`config.mk`:
```
export PLATFORM = asap7
export DESIGN_NAME = alu_seq_core
export DESIGN_NICKNAME = d
export VERILOG_FILES = /design/src/rtl/alu_seq_core.sv
export SDC_FILE = /design/constraint.sdc
export NUM_CORES = 1
export LEC_CHECK = 0
export BUFFER_PORTS_ARGS = -buffer_cell BUFx4_ASAP7_75t_R
export CAP_MARGIN = 20
export CORE_UTILIZATION = 40
export CORNER = TC
export CTS_CLUSTER_SIZE = 20
export DETAILED_ROUTE_END_ITERATION = 10
export GPL_ROUTABILITY_DRIVEN = 0
export SLEW_MARGIN = 10
export SYNTH_ARGS = -nofsm -noshare
export SYNTH_HDL_FRONTEND = slang
export SYNTH_SLANG_ARGS = --single-unit
```
`constraint.sdc`:
```
# times in ps, capacitances in fF
create_clock -name clk -period 1065 [get_ports clk]
set_input_delay 106.5 -clock clk [delete_from_list [all_inputs] [get_ports clk]]
set_output_delay 106.5 -clock clk [all_outputs]
set_load 0.5 [all_outputs]
```
`src/rtl/alu_seq_core.sv`:
```
`default_nettype none
// ============================================================================
//  Module   : alu_seq_core
//  Purpose  : Sequential ALU core with start/done handshake, registered
//             outputs, internal accumulator, shifts, signed-overflow flag and
//             multi-cycle unsigned multiply (shift-add) / divide (restoring).
//  Ports    : clk, rst_n (async, active low), ena (clock enable),
//             start/op/a/b (request, captured when idle),
//             busy/done (status), result/result_hi (data),
//             zero/carry/overflow/err (flags)
//  Revision : 1.0 - initial release
// ============================================================================
module alu_seq_core #(
    parameter int WIDTH = 8
) (
    input  logic             clk,
    input  logic             rst_n,
    input  logic             ena,
    input  logic             start,
    input  logic [3:0]       op,
    input  logic [WIDTH-1:0] a,
    input  logic [WIDTH-1:0] b,
    output logic             busy,
    output logic             done,
    output logic [WIDTH-1:0] result,
    output logic [WIDTH-1:0] result_hi,
    output logic             zero,
    output logic             carry,
    output logic             overflow,
    output logic             err
);

    localparam int SW = $clog2(WIDTH);
    localparam int CW = SW + 1;          // counter must be able to hold WIDTH
    localparam int M  = WIDTH - 1;       // sign bit index

    localparam logic [3:0] c_op_add    = 4'd0;
    localparam logic [3:0] c_op_sub    = 4'd1;
    localparam logic [3:0] c_op_and    = 4'd2;
    localparam logic [3:0] c_op_or     = 4'd3;
    localparam logic [3:0] c_op_xor    = 4'd4;
    localparam logic [3:0] c_op_not    = 4'd5;
    localparam logic [3:0] c_op_shl    = 4'd6;
    localparam logic [3:0] c_op_shr    = 4'd7;
    localparam logic [3:0] c_op_sar    = 4'd8;
    localparam logic [3:0] c_op_mul    = 4'd9;
    localparam logic [3:0] c_op_div    = 4'd10;
    localparam logic [3:0] c_op_acc    = 4'd11;
    localparam logic [3:0] c_op_clracc = 4'd12;

    typedef enum logic [0:0] {
        S_IDLE = 1'b0,
        S_ITER = 1'b1
    } state_t;

    state_t          r_state, w_state_nxt;
    logic [CW-1:0]   r_cnt;
    logic            r_is_div;
    logic [WIDTH-1:0] r_hi, r_lo, r_b, r_acc;

    // ---------------- single-cycle datapath (operates on live inputs) -----
    logic [SW-1:0]      w_amt;
    logic [WIDTH:0]     w_add, w_sub, w_acc_sum, w_shl, w_shr;
    logic signed [WIDTH:0] w_sar;
    logic [WIDTH-1:0]   w_res, w_res_hi, w_acc_nxt;
    logic               w_zero, w_carry, w_ovf, w_err, w_acc_we, w_long;

    assign w_amt     = b[SW-1:0];
    assign w_add     = {1'b0, a} + {1'b0, b};
    assign w_sub     = {1'b0, a} - {1'b0, b};
    assign w_acc_sum = {1'b0, r_acc} + {1'b0, a};
    // One guard bit on each shifter captures the last bit shifted out;
    // with a zero amount the guard bit stays 0.
    assign w_shl     = {1'b0, a} << w_amt;
    assign w_shr     = {a, 1'b0} >> w_amt;
    assign w_sar     = $signed({a, 1'b0}) >>> w_amt;
    assign w_long    = (op == c_op_mul) || ((op == c_op_div) && (b != '0));

    always_comb begin
        w_res     = '0;
        w_res_hi  = '0;
        w_carry   = 1'b0;
        w_ovf     = 1'b0;
        w_err     = 1'b0;
        w_acc_we  = 1'b0;
        w_acc_nxt = r_acc;
        case (op)
            c_op_add: begin
                w_res   = w_add[M:0];
                w_carry = w_add[WIDTH];
                w_ovf   = (a[M] == b[M]) && (w_add[M] != a[M]);
            end
            c_op_sub: begin
                w_res   = w_sub[M:0];
                w_carry = w_sub[WIDTH];
                w_ovf   = (a[M] != b[M]) && (w_sub[M] != a[M]);
            end
            c_op_and: w_res = a & b;
            c_op_or:  w_res = a | b;
            c_op_xor: w_res = a ^ b;
            c_op_not: w_res = ~a;
            c_op_shl: begin
                w_res   = w_shl[M:0];
                w_carry = w_shl[WIDTH];
            end
            c_op_shr: begin
                w_res   = w_shr[WIDTH:1];
                w_carry = w_shr[0];
            end
            c_op_sar: begin
                w_res   = w_sar[WIDTH:1];
                w_carry = w_sar[0];
            end
            c_op_mul: begin
                w_res = '0;              // always takes the iterative path
            end
            c_op_div: begin              // only reached here when b == 0
                w_res    = '1;
                w_res_hi = a;
                w_err    = 1'b1;
            end
            c_op_acc: begin
                w_res     = w_acc_sum[M:0];
                w_carry   = w_acc_sum[WIDTH];
                w_ovf     = (r_acc[M] == a[M]) && (w_acc_sum[M] != r_acc[M]);
                w_acc_we  = 1'b1;
                w_acc_nxt = w_acc_sum[M:0];
            end
            c_op_clracc: begin
                w_acc_we  = 1'b1;
                w_acc_nxt = '0;
            end
            default: w_err = 1'b1;       // reserved opcodes
        endcase
    end

    assign w_zero = (w_res == '0);

    // ---------------- iterative datapath --------------------------------
    // MUL: {r_hi,r_lo} starts as {0,a}; each step conditionally adds b to
    // the high half and shifts the pair right.
    // DIV: r_lo starts as the dividend and fills with quotient bits from
    // the right while r_hi holds the partial remainder.
    logic [WIDTH:0]   w_mul_sum, w_div_trial, w_div_diff;
    logic [WIDTH-1:0] w_mul_hi, w_mul_lo, w_div_hi, w_div_lo;
    logic [WIDTH-1:0] w_step_hi, w_step_lo;
    logic             w_div_ok, w_last;

    assign w_mul_sum   = {1'b0, r_hi} + (r_lo[0] ? {1'b0, r_b} : {(WIDTH+1){1'b0}});
    assign w_mul_hi    = w_mul_sum[WIDTH:1];
    assign w_mul_lo    = {w_mul_sum[0], r_lo[M:1]};
    assign w_div_trial = {r_hi, r_lo[M]};
    assign w_div_diff  = w_div_trial - {1'b0, r_b};
    assign w_div_ok    = ~w_div_diff[WIDTH];   // no borrow: divisor fits
    assign w_div_hi    = w_div_ok ? w_div_diff[M:0] : w_div_trial[M:0];
    assign w_div_lo    = {r_lo[WIDTH-2:0], w_div_ok};
    assign w_step_hi   = r_is_div ? w_div_hi : w_mul_hi;
    assign w_step_lo   = r_is_div ? w_div_lo : w_mul_lo;
    assign w_last      = (r_cnt == CW'(1));

    // ---------------- FSM ------------------------------------------------
    always_comb begin
        w_state_nxt = r_state;
        case (r_state)
            S_IDLE: if (start && w_long) w_state_nxt = S_ITER;
            S_ITER: if (w_last)          w_state_nxt = S_IDLE;
        endcase
    end

    always_ff @(posedge clk or negedge rst_n) begin
        if (!rst_n)   r_state <= S_IDLE;
        else if (ena) r_state <= w_state_nxt;
    end

    assign busy = (r_state == S_ITER);

    // ---------------- registers -------------------------------------------
    always_ff @(posedge clk or negedge rst_n) begin
        if (!rst_n) begin
            r_cnt     <= '0;
            r_is_div  <= 1'b0;
            r_hi      <= '0;
            r_lo      <= '0;
            r_b       <= '0;
            r_acc     <= '0;
            done      <= 1'b0;
            result    <= '0;
            result_hi <= '0;
            zero      <= 1'b0;
            carry     <= 1'b0;
            overflow  <= 1'b0;
            err       <= 1'b0;
        end else if (ena) begin
            done <= 1'b0;
            if (r_state == S_IDLE) begin
                if (start) begin
                    if (w_long) begin
                        r_cnt    <= CW'(WIDTH);
                        r_is_div <= (op == c_op_div);
                        r_b      <= b;
                        r_hi     <= '0;
                        r_lo     <= a;
                    end else begin
                        done      <= 1'b1;
                        result    <= w_res;
                        result_hi <= w_res_hi;
                        zero      <= w_zero;
                        carry     <= w_carry;
                        overflow  <= w_ovf;
                        err       <= w_err;
                        if (w_acc_we) r_acc <= w_acc_nxt;
                    end
                end
            end else begin
                r_hi  <= w_step_hi;
                r_lo  <= w_step_lo;
                r_cnt <= r_cnt - CW'(1);
                if (w_last) begin
                    done      <= 1'b1;
                    result    <= w_step_lo;
                    result_hi <= w_step_hi;
                    overflow  <= 1'b0;
                    err       <= 1'b0;
                    if (r_is_div) begin
                        zero  <= (w_step_lo == '0);
                        carry <= 1'b0;
                    end else begin
                        zero  <= ({w_step_hi, w_step_lo} == '0);
                        carry <= (w_step_hi != '0);
                    end
                end
            end
        end
    end

endmodule
`default_nettype wire
```
# [After elaboration in Yosys (flattened, before gate mapping)]
# Index checks and enable logic that the tools add are counted.
[op_classes] addsub=6 eq_ne=21 n_shift=3 n_mux=52 n_bitwise=7 n_reduce_logical=21
[ops] cell="$mux W8" n=19
[ops] cell="$pmux W8 S11" n=1
[ops] cell="$add A8 B8 Y9" n=3
[ops] cell="$mux W1" n=25
[ops] cell="$eq A4 B4 Y1 const B" n=5
[ops] cell="$eq A4 B3 Y1 const B" n=4
[ops] cell="$logic_not A16 Y1" n=1
[ops] cell="$logic_not A8 Y1" n=2
[ops] cell="$pmux W8 S2" n=1
[ops] cell="$reduce_bool A8 Y1" n=2
[ops] cell="$mux W4" n=3
[ops] cell="$reduce_or A12 Y1" n=1
[ops] cell="$shl A8 B3 Y9" n=1
[ops] cell="$shr A9 B3 Y9" n=1
[ops] cell="$sshr A9 B3 Y9" n=1
[ops] cell="$sub A8 B8 Y9" n=1
[ops] cell="$sub A9 B8 Y9" n=1
[ops] cell="$and A8 B8 Y8" n=1
[ops] cell="$eq A4 B1 Y1 const B" n=2
[ops] cell="$eq A4 B2 Y1 const B" n=2
[ops] cell="$not A8 Y8" n=1
[ops] cell="$or A8 B8 Y8" n=1
[ops] cell="$reduce_and A4 Y1" n=2
[ops] cell="$xor A8 B8 Y8" n=1
[ops] cell="16 further kinds" n=28
[word_totals] register_bits=59 in_bits=24 wordCells=124

# [Depth between registers and ports, before layout]
# Gate-level depths: netlist of run 1.
[logic_depth] depth_word=7 ltp_mapped=18 mapped_depth_nobuf=17

# [Least setup slack after synthesis of run 1]
# Ideal clock, no wire load.
[synth_timing] path_kind="input to register" start="input b[0]" end="register zero" t_arrival_ps=550.7 setup_slack_ps=495.2 path_stages=18 n_path_buf=1 path_cell_list="BUFx2 NAND2x1 INVx1 FAx1 INVx1 MAJx2 MAJx2 FAx1 INVx1 FAx1 OR2x2 AND4x1 OAI21x1 AOI221x1 AND5x1 AO31x2 OA22x2 OA31x2"
[synth_between] elab_chain_len=6
[synth_rtl] element="start, declared" line="22" rtl="input logic [WIDTH-1:0] b,"
[synth_rtl] element="$sub A8 B8 Y9, or another cell as far along" line="70" rtl="assign w_sub = {1'b0, a} - {1'b0, b};"
[synth_rtl] element="$pmux W8 S11" line="87" rtl="case (op)"
[synth_rtl] element="$logic_not A8 Y1" line="137" rtl="assign w_zero = (w_res == '0);"
[synth_rtl] element="$mux W1" line="197" rtl="if (w_long) begin"
[synth_rtl] element="$mux W1" line="196" rtl="if (start) begin"
[synth_rtl] element="$mux W1" line="195" rtl="if (r_state == S_IDLE) begin"
[synth_rtl] element="end signal, assigned" line="207" rtl="zero <= w_zero;"
[synth_rtl] element="end signal, assigned" line="225" rtl="zero <= (w_step_lo == '0);"
[synth_rtl] element="end signal, assigned" line="228" rtl="zero <= ({w_step_hi, w_step_lo} == '0);"
[synth_rtl] element="end, declared" line="27" rtl="output logic zero,"
# Several ways; a longest one is shown, not always the timed one. The select of a mux whose other input is x is not followed.
# A chain may end at the register's enable or synchronous reset.

# [Worst setup path after layout of run 1]
# Same ends and word-level chain as after synthesis.

==> summary.md, run 1 <==
| Metric | Value |
|---|---|
| Post-route ant nets | 0 |
| Synth Instances | 783 |
| Total GRT Usage | 0.0965 |
| Initial core utilization | 0.408 |
| Leak | 72.7 nW |
| Ports | 46 |
| M3 routed WL | 1170 µm |
| Final hold vios | 0 |
| Critical path data arrival time | 609 ps |
| Fmax | 1770 MHz |
| Peak supply drop | 1.75 mV |
| Post-CTS Hold Fix Bufs | 0 |
| Row count | 57 |
| Final wirelength | 2460 µm |
| Endpoint required time on the critical path | 1109 ps |
| Die Ht | 17.6 µm |
| Die area | 311 µm² |
| H-tree levels | 3 |
| Tcrit/Tclk final | 0.531 |
| DRT iter0 DRCs | 198 |
| Worst-Skew Late Latency | 64 ps |
| TritonRoute pass-1 iters | 4 |
| Final clock skew | 4.20 ps |
| Antenna Cells | 0 |
| Sequential area share after synthesis | 0.229 |
| Setup TNS | 0 ps |
| Vias per cell | 8.12 |
| TritonCTS Buffers | 9 |
| Num Clock Sinks | 59 |
| DR WL M4 | 292 µm |
| Yosys reg bits | 59 |
| Crit. End Element | register |
| CP Max Fanout | 32 |
| Synthesis Warnings | 1 |
| Final Total Pwr | 0.534 mW |
| CORE AREA | 239 µm² |
| Fillers | 1,263 |
| DR WL/cell | 2.58 µm |
| Top cell type's share of synthesized area | 0.229 |
| Least-Margin Pin Slew | 213 ps |
| Post-CTS Setup Bufs | 0 |
| Vias after detailed routing | 7,748 |
| Synth cell count leaders | INVx1 (73), AO21x1 (61), DFFASRHQNx1 (59), BUFx2 (47) |
| Final slew viol count | 0 |
| P&R area growth vs syn | 7.48% |
| Placed wire-length estimate | 1850 µm |
| First-pass GRT wire length | 3720 µm |
| Largest net degree at the start of global routing | 60 |
| Post-synth ARST share | 1.00 |
| Synth area leaders | DFFASRHQNx1 (23%), XNOR2x2 (6.2%), OA211x2 (5.5%), AO21x1 (5.5%), NAND2x1 (4.1%) |
| DRC | 0 |
| Vias in the first global route | 6,622 |
| Die width | 17.6 µm |
| Min-Delay Path Class | input port to asynchronous set/reset pin |
| Synth area leader | DFFASRHQNx1 |
| Root buffer selected by CTS | BUFx4 |
| Synth cell types | 47 |
| Max_slew headroom | 0.334 |
| Setup Viol. Count Final | 0 |
| CTS resizes | 0 |
| Worst path cell trace | BUFx4, NAND2x1, INVx1, FAx1, INVx1, MAJx2, MAJx2, FAx1, INVx1, FAx1, OR2x2, AND4x1, OAI21x1, AOI221x1, AND5x1, AO31x2, OA22x2, OA31x2 |
| Slowest-stage cell, CP | BUFx4 |
| Clock slew at reported path FFs | 22 ps |
| Run status | completed |
| Highest Signal Layer | M5 |
| Mapped Area | 97.6 µm² |
| Syn avg cell area | 0.125 µm² |
| CP Launch Type | input port |
| Top_reg_cell synth | DFFASRHQNx1 |
| Period minus WS final | 566 ps |
| Max cap viols | 0 |
| CTS max path bufs | 2 |
| Nets@finish | 870 |
| Port bufs | 45 |
| Top-count cell post-synth | INVx1 |
| CTS tree | done |
| Total grt overflow | 0 |
| Wire length on M2 | 955 µm |
| RSZ-0062 raised after global routing | false |
| Share of cells above drive strength 1 | 0.363 |
| WS Path Type | input port to register |
| Worst path max stage delay | 45 ps |
| Fin util | 0.438 |
| Dpl ws | 437 ps |
| PnR worst setup slack | 499 ps |
| Power Dens Cells | 5090 nW/µm² |
## layer usage
| metal | GRT usage | vias up |
|---|---|---|
| M4 | 0.0275 | 42 |
| M2 | 0.242 | 4378 |
| M1 | - | 2824 |
| M6 | 0 | 0 |
| M5 | 0.0183 | 0 |
| M7 | 0 | - |
| M3 | 0.184 | 504 |
## area by class of cell
type,instances,area (µm²),share of cell area
Clock buffer,14,1.75,0.0167
Clock inverter,2,0.175,0.00167
Inverter,81,3.75,0.0357
Multi-Input combinational cell,579,66.3,0.632
Sequential cell,59,22.4,0.213
Tap cell,114,3.32,0.0317
Tie cell,59,2.58,0.0246
Timing Repair Buffer,46,4.68,0.0446
## power breakdown
part	total, mW	switching [mW]	internal, mW	leakage (nW)
combinational	0.336	0.159	0.177	59.9
sequential	0.142	0.0436	0.0983	10.3
clock	0.0564	0.0254	0.0309	2.44
total	0.534	0.228	0.306	72.7
## worst paths after layout
| check | depth (start not counted) | startpoint | slack [ps] | end |
|---|---|---|---|---|
| worst min-delay path | 1 | rst_n | 46 | r_acc[1]$_DFFE_PN0P_ |
| worst max-delay path | 18 | b[0] | 499 | zero$_DFFE_PN0P_ |
| worst max register to register | 13 | r_lo[0]$_DFFE_PN0P_ | 514 | zero$_DFFE_PN0P_ |
| min in group clk | 1 | result[0]$_DFFE_PN0P_ | 56 | result[0]$_DFFE_PN0P_ |
| max in group asynchronous | 1 | rst_n | 945 | r_b[7]$_DFFE_PN0P_ |
| worst min register to register | 1 | result[0]$_DFFE_PN0P_ | 56 | result[0]$_DFFE_PN0P_ |
## placed cells by master (no fill, tap or decap), types with 7 or more instances in the layout
master | netlist | routed
AOI21x1 | 19 | 19
AND2x2 | 45 | 45
AOI22x1 | 7 | 7
OR3x1 | 21 | 21
AO221x1 | 18 | 18
NOR2x1 | 34 | 34
AND3x1 | 29 | 29
TIEHIx1 | 1 | 59
OA21x2 | 33 | 33
AND4x1 | 18 | 18
NAND2x1 | 46 | 46
INVx1 | 73 | 73
BUFx4 | 1 | 54
MAJx2 | 24 | 24
OA211x2 | 46 | 46
OR2x2 | 21 | 21
DFFASRHQNx1 | 59 | 59
AO21x1 | 61 | 61
AO32x1 | 9 | 9
XNOR2x2 | 38 | 38
AO22x1 | 8 | 8
OAI21x1 | 18 | 18
FAx1 | 11 | 11
OR4x1 | 12 | 12
OAI22x1 | 17 | 17
## critical path: cells and delay by family
family,cells,cell delay (ps)
fa+ha+maj,5,145
simple gates,4,137
buf+inv,4,108
compound gates,5,108
## state kept, by name, indices dropped and copies added (netlist names)
| name | count |
|---|---|
| r_is_div | 1 |
| r_hi | 8 |
| result_hi | 8 |
| overflow | 1 |
| err | 1 |
| done | 1 |
| r_lo | 8 |
| r_cnt | 4 |
| result | 8 |
| zero | 1 |
| r_acc | 8 |
| r_b | 8 |
| busy | 1 |
| carry | 1 |
## cells by family (layout without fill, tap and decap cells)
family | Yosys count | in the layout | share of synthesized area
buffers and inverters | 144 | 143 | 0.0912
other | 1 | 59 | 0.000448
flip-flops | 59 | 59 | 0.229
XOR/XNOR | 44 | 44 | 0.0723
adder cells (fa/ha/maj) | 35 | 35 | 0.0552
AND/OR/NAND/NOR | 233 | 233 | 0.219
AO/OA/AOI/OAI | 267 | 267 | 0.332
## metrics by stage
step,hold slack [ps],area [µm²],instances
floorplan,54.8,100,841
global placement,57.4,103,938
detailed placement,57.7,103,938
CTS,57.2,105,954
global route,49.7,105,954
finish,46.0,105,954
Note: power is estimated with default switching activity, not from simulation.
==> inputs of run 2 (changes only) <==
==> constraint.sdc (replaced) <==
# times in ps, capacitances in fF
create_clock -name clk -period 490 [get_ports clk]
set_input_delay 49 -clock clk [delete_from_list [all_inputs] [get_ports clk]]
set_output_delay 49 -clock clk [all_outputs]
set_load 0.5 [all_outputs]
==> summary.md, run 2 (synthesis results as in run 1) <==
| Metric | Value |
|---|---|
| Num Clock Sinks | 59 (unchanged) |
| Die Ht | 17.6 µm (unchanged) |
| Net Sw Frac | 0.419 (-0.00753) |
| Vias in the first global route | 6,940 (+4.8%) |
| Max cap viols | 0 (unchanged) |
| Most common cell after layout, fill and taps aside | INVx1 |
| Nets@finish | 930 (+6.9%) |
| Period minus WS final | 480 ps |
| Net Sw Power | 0.512 mW (+120%) |
| CTS tree | done |
| P&R area growth vs syn | 12.9% |
| Root buffer selected by CTS | BUFx4 |
| Setup Viol. Count Final | 0 (unchanged) |
| Sequential Power Share | 0.228 (-0.038) |
| CP Launch Type | register |
| Slowest-stage cell, CP | DFFASRHQNx1 |
| Commonest non-fill, non-tap cells in the layout | INVx1 (72), AO21x1 (61), DFFASRHQNx1 (59), TIEHIx1 (59), BUFx3 (57) |
| Least-Margin Pin Slew | 165 ps (-48.3 ps) |
| DRT iter0 DRCs | 247 (+25%) |
| CP top delay family | compound AO/OA/AOI/OAI gates |
| Port bufs | 45 (unchanged) |
| Die width | 17.6 µm (unchanged) |
| CP Max Fanout | 2 (-94%) |
| Tcrit/Tclk final | 0.980 |
| Min-Delay Path Class | input port to register |
| Fmax | 2080 MHz |
| Largest net degree at the start of global routing | 60 (unchanged) |
| Placed wire-length estimate | 1950 µm (+5.2%) |
| TritonCTS Buffers | 9 (unchanged) |
| Clock share of power | 0.090 (-0.016) |
| Final clock skew | 4.78 ps (+0.577 ps) |
| Run status | completed |
| Total grt overflow | 0 (unchanged) |
| CORE AREA | 239 µm² (unchanged) |
| Endpoint required time on the critical path | 536 ps (-573 ps) |
| Crit. End Element | register |
| Final slew viol count | 0 (unchanged) |
| Logic pwr share | 0.682 (+0.053) |
| Critical path data arrival time | 526 ps (-83 ps) |
| Post-route ant nets | 0 (unchanged) |
| RSZ-0062 raised after global routing | true |
| Fin util | 0.460 (+0.0219) |
| WS Path Type | register to register |
| DRC | 0 (unchanged) |
| Int Power | 0.710 mW (+130%) |
| Peak supply drop | 4.08 mV (+130%) |
| Ports | 46 (unchanged) |
| CTS max path bufs | 2 (unchanged) |
| TritonRoute pass-1 iters | 4 (unchanged) |
| Worst-Skew Late Latency | 64 ps (about the same) |
| Initial core utilization | 0.408 (unchanged) |
| Hold_ws | 5.02 ps (-40.9 ps) |
| Total GRT Usage | 0.0991 (+0.00264) |
| Vias after detailed routing | 8,041 (+3.8%) |
| Leak | 79.6 nW (+9.6%) |
| Row count | 57 (unchanged) |
| Clock slew at reported path FFs | 23 ps (about the same) |
| Antenna Cells | 0 (unchanged) |
| Worst Path Buf+Inv | 2 (-2) |
| Max_slew headroom | 0.485 (+0.151) |
| Worst path cell trace | INVx1, NAND2x1, MAJx2, AOI21x1, FAx1, FAx1, BUFx3, AOI221x1, AND3x1, OA211x2, AND3x1, AND5x1, AO31x2, OA22x2, OA31x2 |
| Vias per cell | 7.93 (-2.4%) |
| Share of cells above drive strength 1 | 0.408 (+0.0447) |
| Final hold vios | 0 (unchanged) |
| Final wirelength | 2540 µm (+3.1%) |
| Die area | 311 µm² (unchanged) |
| Worst path max stage delay | 63 ps (+18 ps) |
| First-pass GRT wire length | 3850 µm (+3.4%) |
| DR WL/cell | 2.50 µm (-3.0%) |
| H-tree levels | 3 (unchanged) |
| Setup TNS | 0 ps (unchanged) |
| Power Dens Cells | 11,100 nW/µm² (+120%) |
-- run 2: final timing paths --
path	to	from	slack (ps)	depth (start not counted)
max in group asynchronous	r_hi[2]$_DFFE_PN0P_	rst_n	422	2
worst max-delay path	zero$_DFFE_PN0P_	r_acc[0]$_DFFE_PN0P_	10	15
worst max register to register	zero$_DFFE_PN0P_	r_acc[0]$_DFFE_PN0P_	10	15
worst min register to register	done$_DFFE_PN0P_	done$_DFFE_PN0P_	57	1
min in group asynchronous	r_acc[2]$_DFFE_PN0P_	rst_n	14	2
worst min-delay path	done$_DFFE_PN0P_	ena	5	2
-- run 2: power groups by stage --
stage                     clock network, mW  registers, mW  logic (mW)
final                                 0.110          0.279       0.833
after global routing                  0.118          0.284       0.868
after CTS                             0.112          0.279       0.829
after detailed placement                  0          0.283       0.827
after global placement                    0          0.283       0.825
after floorplan                           0          0.261       0.693
-- run 2: layer usage --
layer | up-vias | GRT usage | part of all wire | routed length, µm
M5 | 2 | 0.0180 | 0.014 | 35
M4 | 42 | 0.0188 | 0.10 | 263
M2 | 4510 | 0.247 | 0.39 | 994
M3 | 543 | 0.198 | 0.49 | 1240
M6 | 0 | 0 | 0 | 0
M7 | - | 0 | 0 | 0
M1 | 2944 | - | - | -
-- run 2: through the flow --
step	area, µm²	std cells	total power [mW]	worst slack [ps]
after floorplan	101	841	0.954	-5.37
after global placement	108	995	1.11	-24.1
after detailed placement	108	995	1.11	-30.8
after CTS	110	1011	1.22	4.45
after global routing	110	1014	1.27	-2.12
final	110	1014	1.22	9.87
-- run 2: timing repair --
| item | in CTS | in global routing |
|---|---|---|
| hold buffers | 0 | 1 |
| endpoints found under the hold margin | 0 | 3 |
| endpoints found under the setup margin | 0 | 1 |
| resized for setup | 0 | 0 |
| setup buffers | 0 | 2 |
-- run 2: layout make-up --
| type | count | area (µm²) |
|---|---|---|
| fill | 1258 | 129 |
| multi-input combinational | 579 | 66.4 |
| sequential | 59 | 22.4 |
| timing repair buffer | 106 | 10.1 |
| inverter | 81 | 3.76 |
| tap | 114 | 3.32 |
| tie | 59 | 2.58 |
| clock buffer | 13 | 1.44 |
| clock inverter | 3 | 0.248 |
-- run 2: worst register-to-register path: stages (launching register included) --
cell         delay, ps
DFFASRHQNx1         63
INVx1               17
NAND2x1             14
MAJx2               32
AOI21x1             16
FAx1                28
FAx1                52
BUFx3               27
AOI221x1            15
AND3x1              25
OA211x2             29
AND3x1              25
AND5x1              43
AO31x2              25
OA22x2              23
OA31x2              27
==> inputs of run 3 (changes only) <==
--- a/config.mk
+++ b/config.mk
@@ -7,11 +7,16 @@
 export LEC_CHECK = 0
 export BUFFER_PORTS_ARGS = -buffer_cell BUFx4_ASAP7_75t_R
 export CAP_MARGIN = 20
+export CELL_PAD_IN_SITES_DETAIL_PLACEMENT = 0
+export CELL_PAD_IN_SITES_GLOBAL_PLACEMENT = 1
+export CORE_MARGIN = 0.75
 export CORE_UTILIZATION = 40
 export CORNER = TC
 export CTS_CLUSTER_SIZE = 20
 export DETAILED_ROUTE_END_ITERATION = 10
 export GPL_ROUTABILITY_DRIVEN = 0
+export PLACE_DENSITY_LB_ADDON = 0.1
+export SKIP_LAST_GASP = 1
 export SLEW_MARGIN = 10
 export SYNTH_ARGS = -nofsm -noshare
 export SYNTH_HDL_FRONTEND = slang
==> summary.md, run 3 (synthesis results as in run 1) <==
| Metric | Value |
|---|---|
| Initial core utilization | 0.407 (-0.00141) |
| Num Clock Sinks | 59 (unchanged) |
| Int Power | 0.692 mW (-2.5%) |
| Tcrit/Tclk final | 0.990 (+0.0103) |
| Antenna Cells | 0 (unchanged) |
| P&R area growth vs syn | 12.9% (unchanged) |
| M3 routed WL | 1440 µm (+16%) |
| Net Sw Frac | 0.438 (+0.0191) |
| Reg-to-Reg Start | r_b[0]$_DFFE_PN0P_ |
| Net Sw Power | 0.539 mW (+5.4%) |
| Clock share of power | 0.092 (+0.002) |
| Dpl ws | -39.4 ps (-8.58 ps) |
| Worst path max stage delay | 75 ps (+12 ps) |
| Crit. End Element | register |
| Root buffer selected by CTS | BUFx4 |
| Placed wire-length estimate | 2140 µm (+9.6%) |
| Clock slew at reported path FFs | 30 ps (+7 ps) |
| Nets@finish | 927 (-0.32%) |
| RSZ-0062 raised after global routing | true |
| Ports | 46 (unchanged) |
| Min-Delay Path Class | input port to asynchronous set/reset pin |
| Final hold vios | 0 (unchanged) |
| Slowest-stage cell, CP | DFFASRHQNx1 |
| Register-to-Register Path Depth | 12 (-3) |
| WS Path Type | register to register |
| Run status | completed |
| Die Ht | 17.1 µm (-2.8%) |
| Fin util | 0.459 (-0.00159) |
| Wire length on M2 | 1070 µm (+7.7%) |
| Max cap viols | 0 (unchanged) |
| Total GRT Usage | 0.112 (+0.0132) |
| CP Launch Type | register |
| Row count | 57 (unchanged) |
| CTS max path bufs | 2 (unchanged) |
| Share of cells above drive strength 1 | 0.407 (-0.000866) |
| CORE AREA | 240 µm² (+0.35%) |
| DR WL/cell | 2.75 µm (+10%) |
| CTS tree | done |
| Power Dens Cells | 11,200 nW/µm² (+0.79%) |
| Worst path cell trace | INVx1, AND2x2, FAx1, AO21x2, AO221x2, OA211x2, OR3x1, NAND2x1, AO31x2, AND4x1, AND5x2, OA31x2 |
| Max_slew headroom | 0.511 (+0.0264) |
| Die width | 17.1 µm (-2.8%) |
| Critical path data arrival time | 532 ps (+6 ps) |
| Worst-Skew Late Latency | 67 ps (+3 ps) |
| Vias after detailed routing | 8,313 (+3.4%) |
| Final clock skew | 6.08 ps (+1.30 ps) |
| Least-Margin Pin Slew | 156 ps (-8.46 ps) |
| Die area | 293 µm² (-5.6%) |
| Reg-to-reg slack, setup | 5 ps (-5 ps) |
| Vias per cell | 8.22 (+3.7%) |
| Port bufs | 45 (unchanged) |
| Endpoint required time on the critical path | 537 ps (about the same) |
| Setup Viol. Count Final | 0 (unchanged) |
| DR WL M4 | 212 µm (-19%) |
| Peak supply drop | 4.65 mV (+14%) |
| H-tree levels | 3 (unchanged) |
| First-pass GRT wire length | 4180 µm (+8.5%) |
| TritonCTS Buffers | 9 (unchanged) |
| CP Max Fanout | 4 (+2) |
| Logic pwr share | 0.681 (about the same) |
| Vias in the first global route | 7,215 (+4.0%) |
| Largest net degree at the start of global routing | 60 (unchanged) |
| Leak | 79.3 nW (-0.46%) |
| Post-route ant nets | 0 (unchanged) |
| Sequential Power Share | 0.228 (about the same) |
| PnR worst setup slack | 4.84 ps (-5.04 ps) |
| Most common cell after layout, fill and taps aside | INVx1 |
| Commonest non-fill, non-tap cells in the layout | INVx1 (72), AO21x1 (60), DFFASRHQNx1 (59), TIEHIx1 (59), BUFx4 (54) |
| Final Total Pwr | 1.23 mW (+0.79%) |
| Fmax | 2060 MHz (-1.0%) |
| TritonRoute pass-1 iters | 6 (+2) |
| DRC | 0 (unchanged) |
| Final wirelength | 2780 µm (+9.6%) |
| Period minus WS final | 485 ps (+5.04 ps) |
| Final slew viol count | 0 (unchanged) |
| DRT iter0 DRCs | 232 (-6.1%) |
| R2r endpoint | zero$_DFFE_PN0P_ |
| Total grt overflow | 0 (unchanged) |
## run 3: cell count changes in the layout (fill, tap and decap cells not counted)
cell | previous run | this run
AO21x2 | 0 | 1
BUFx8 | 1 | 0
INVx4 | 2 | 3
AO21x1 | 61 | 60
CKINVDCx6p67 | 0 | 1
BUFx3 | 57 | 53
BUFx6f | 3 | 4
INVx6 | 0 | 3
INVx3 | 1 | 0
BUFx2 | 3 | 1
BUFx10 | 1 | 0
## run 3: layout make-up
| type | instances | area, µm² |
|---|---|---|
| fill | 1321 | 130 |
| multi-input combinational | 579 | 66.4 |
| sequential | 59 | 22.4 |
| timing repair buffer | 103 | 9.89 |
| inverter | 81 | 3.76 |
| tap | 114 | 3.32 |
| tie | 59 | 2.58 |
| clock inverter | 7 | 0.962 |
| clock buffer | 9 | 0.919 |
## run 3: worst max-delay path by stage
stage / from / to / slack, ps / cells past startpoint
6_report: r_b[0]$_DFFE_PN0P_ / zero$_DFFE_PN0P_ / 5 / 12
5_1_grt: r_acc[0]$_DFFE_PN0P_ / zero$_DFFE_PN0P_ / -9 / 15
4_1_cts: r_b[0]$_DFFE_PN0P_ / zero$_DFFE_PN0P_ / 1 / 12
3_5_place_dp: a[0] / zero$_DFFE_PN0P_ / -39 / 18
3_3_place_gp: a[0] / zero$_DFFE_PN0P_ / -29 / 18
2_1_floorplan: a[0] / zero$_DFFE_PN0P_ / -5 / 18
## run 3: repair_timing
| action | CTS | global route |
|---|---|---|
| gates resized for setup | 0 | 1 |
| hold buffers | 1 | 0 |
| endpoints found under the setup margin | 1 | 1 |
| pin swaps | 8 | 8 |
| setup buffers | 1 | 3 |
| hold endpoints to repair | 2 | 0 |
## run 3: per-stage QoR
step / hold WS [ps] / TNS [ps] / cells / cell area (µm²)
2_1_floorplan: 27.8 / -5.37 / 841 / 101
3_3_place_gp: 56.8 / -28.5 / 990 / 108
3_5_place_dp: 57.5 / -39.4 / 990 / 108
4_1_cts: 6.71 / 0 / 1008 / 110
5_1_grt: 3.02 / -9.41 / 1011 / 110
6_report: 0.863 / 0 / 1011 / 110
## run 3: worst max-delay path, delay by kind of cell, from the launching register on
kind / cells / cell delay (ps)
adders and majority gates: 1 / 23
buffers and inverters: 1 / 22
and+or+nand+nor: 5 / 162
AOI/OAI and AO/OA: 5 / 181
DFF: 1 / 75
## run 3: power groups by stage
stage / clock network (mW) / registers (mW) / logic, mW
after CTS: 0.115 / 0.281 / 0.833
after detailed placement: 0 / 0.285 / 0.828
final: 0.113 / 0.280 / 0.838
after global placement: 0 / 0.284 / 0.823
after global routing: 0.119 / 0.286 / 0.872
after floorplan: 0 / 0.261 / 0.693
## run 3: metal layers
metal  share of wire  vias up  global-route usage
M4             0.076       55              0.0218
M2              0.39     4785               0.260
M7                 0        -                   0
M3              0.52      533               0.239
M1                 -     2938                   -
M5             0.020        2              0.0221
M6                 0        0                   0
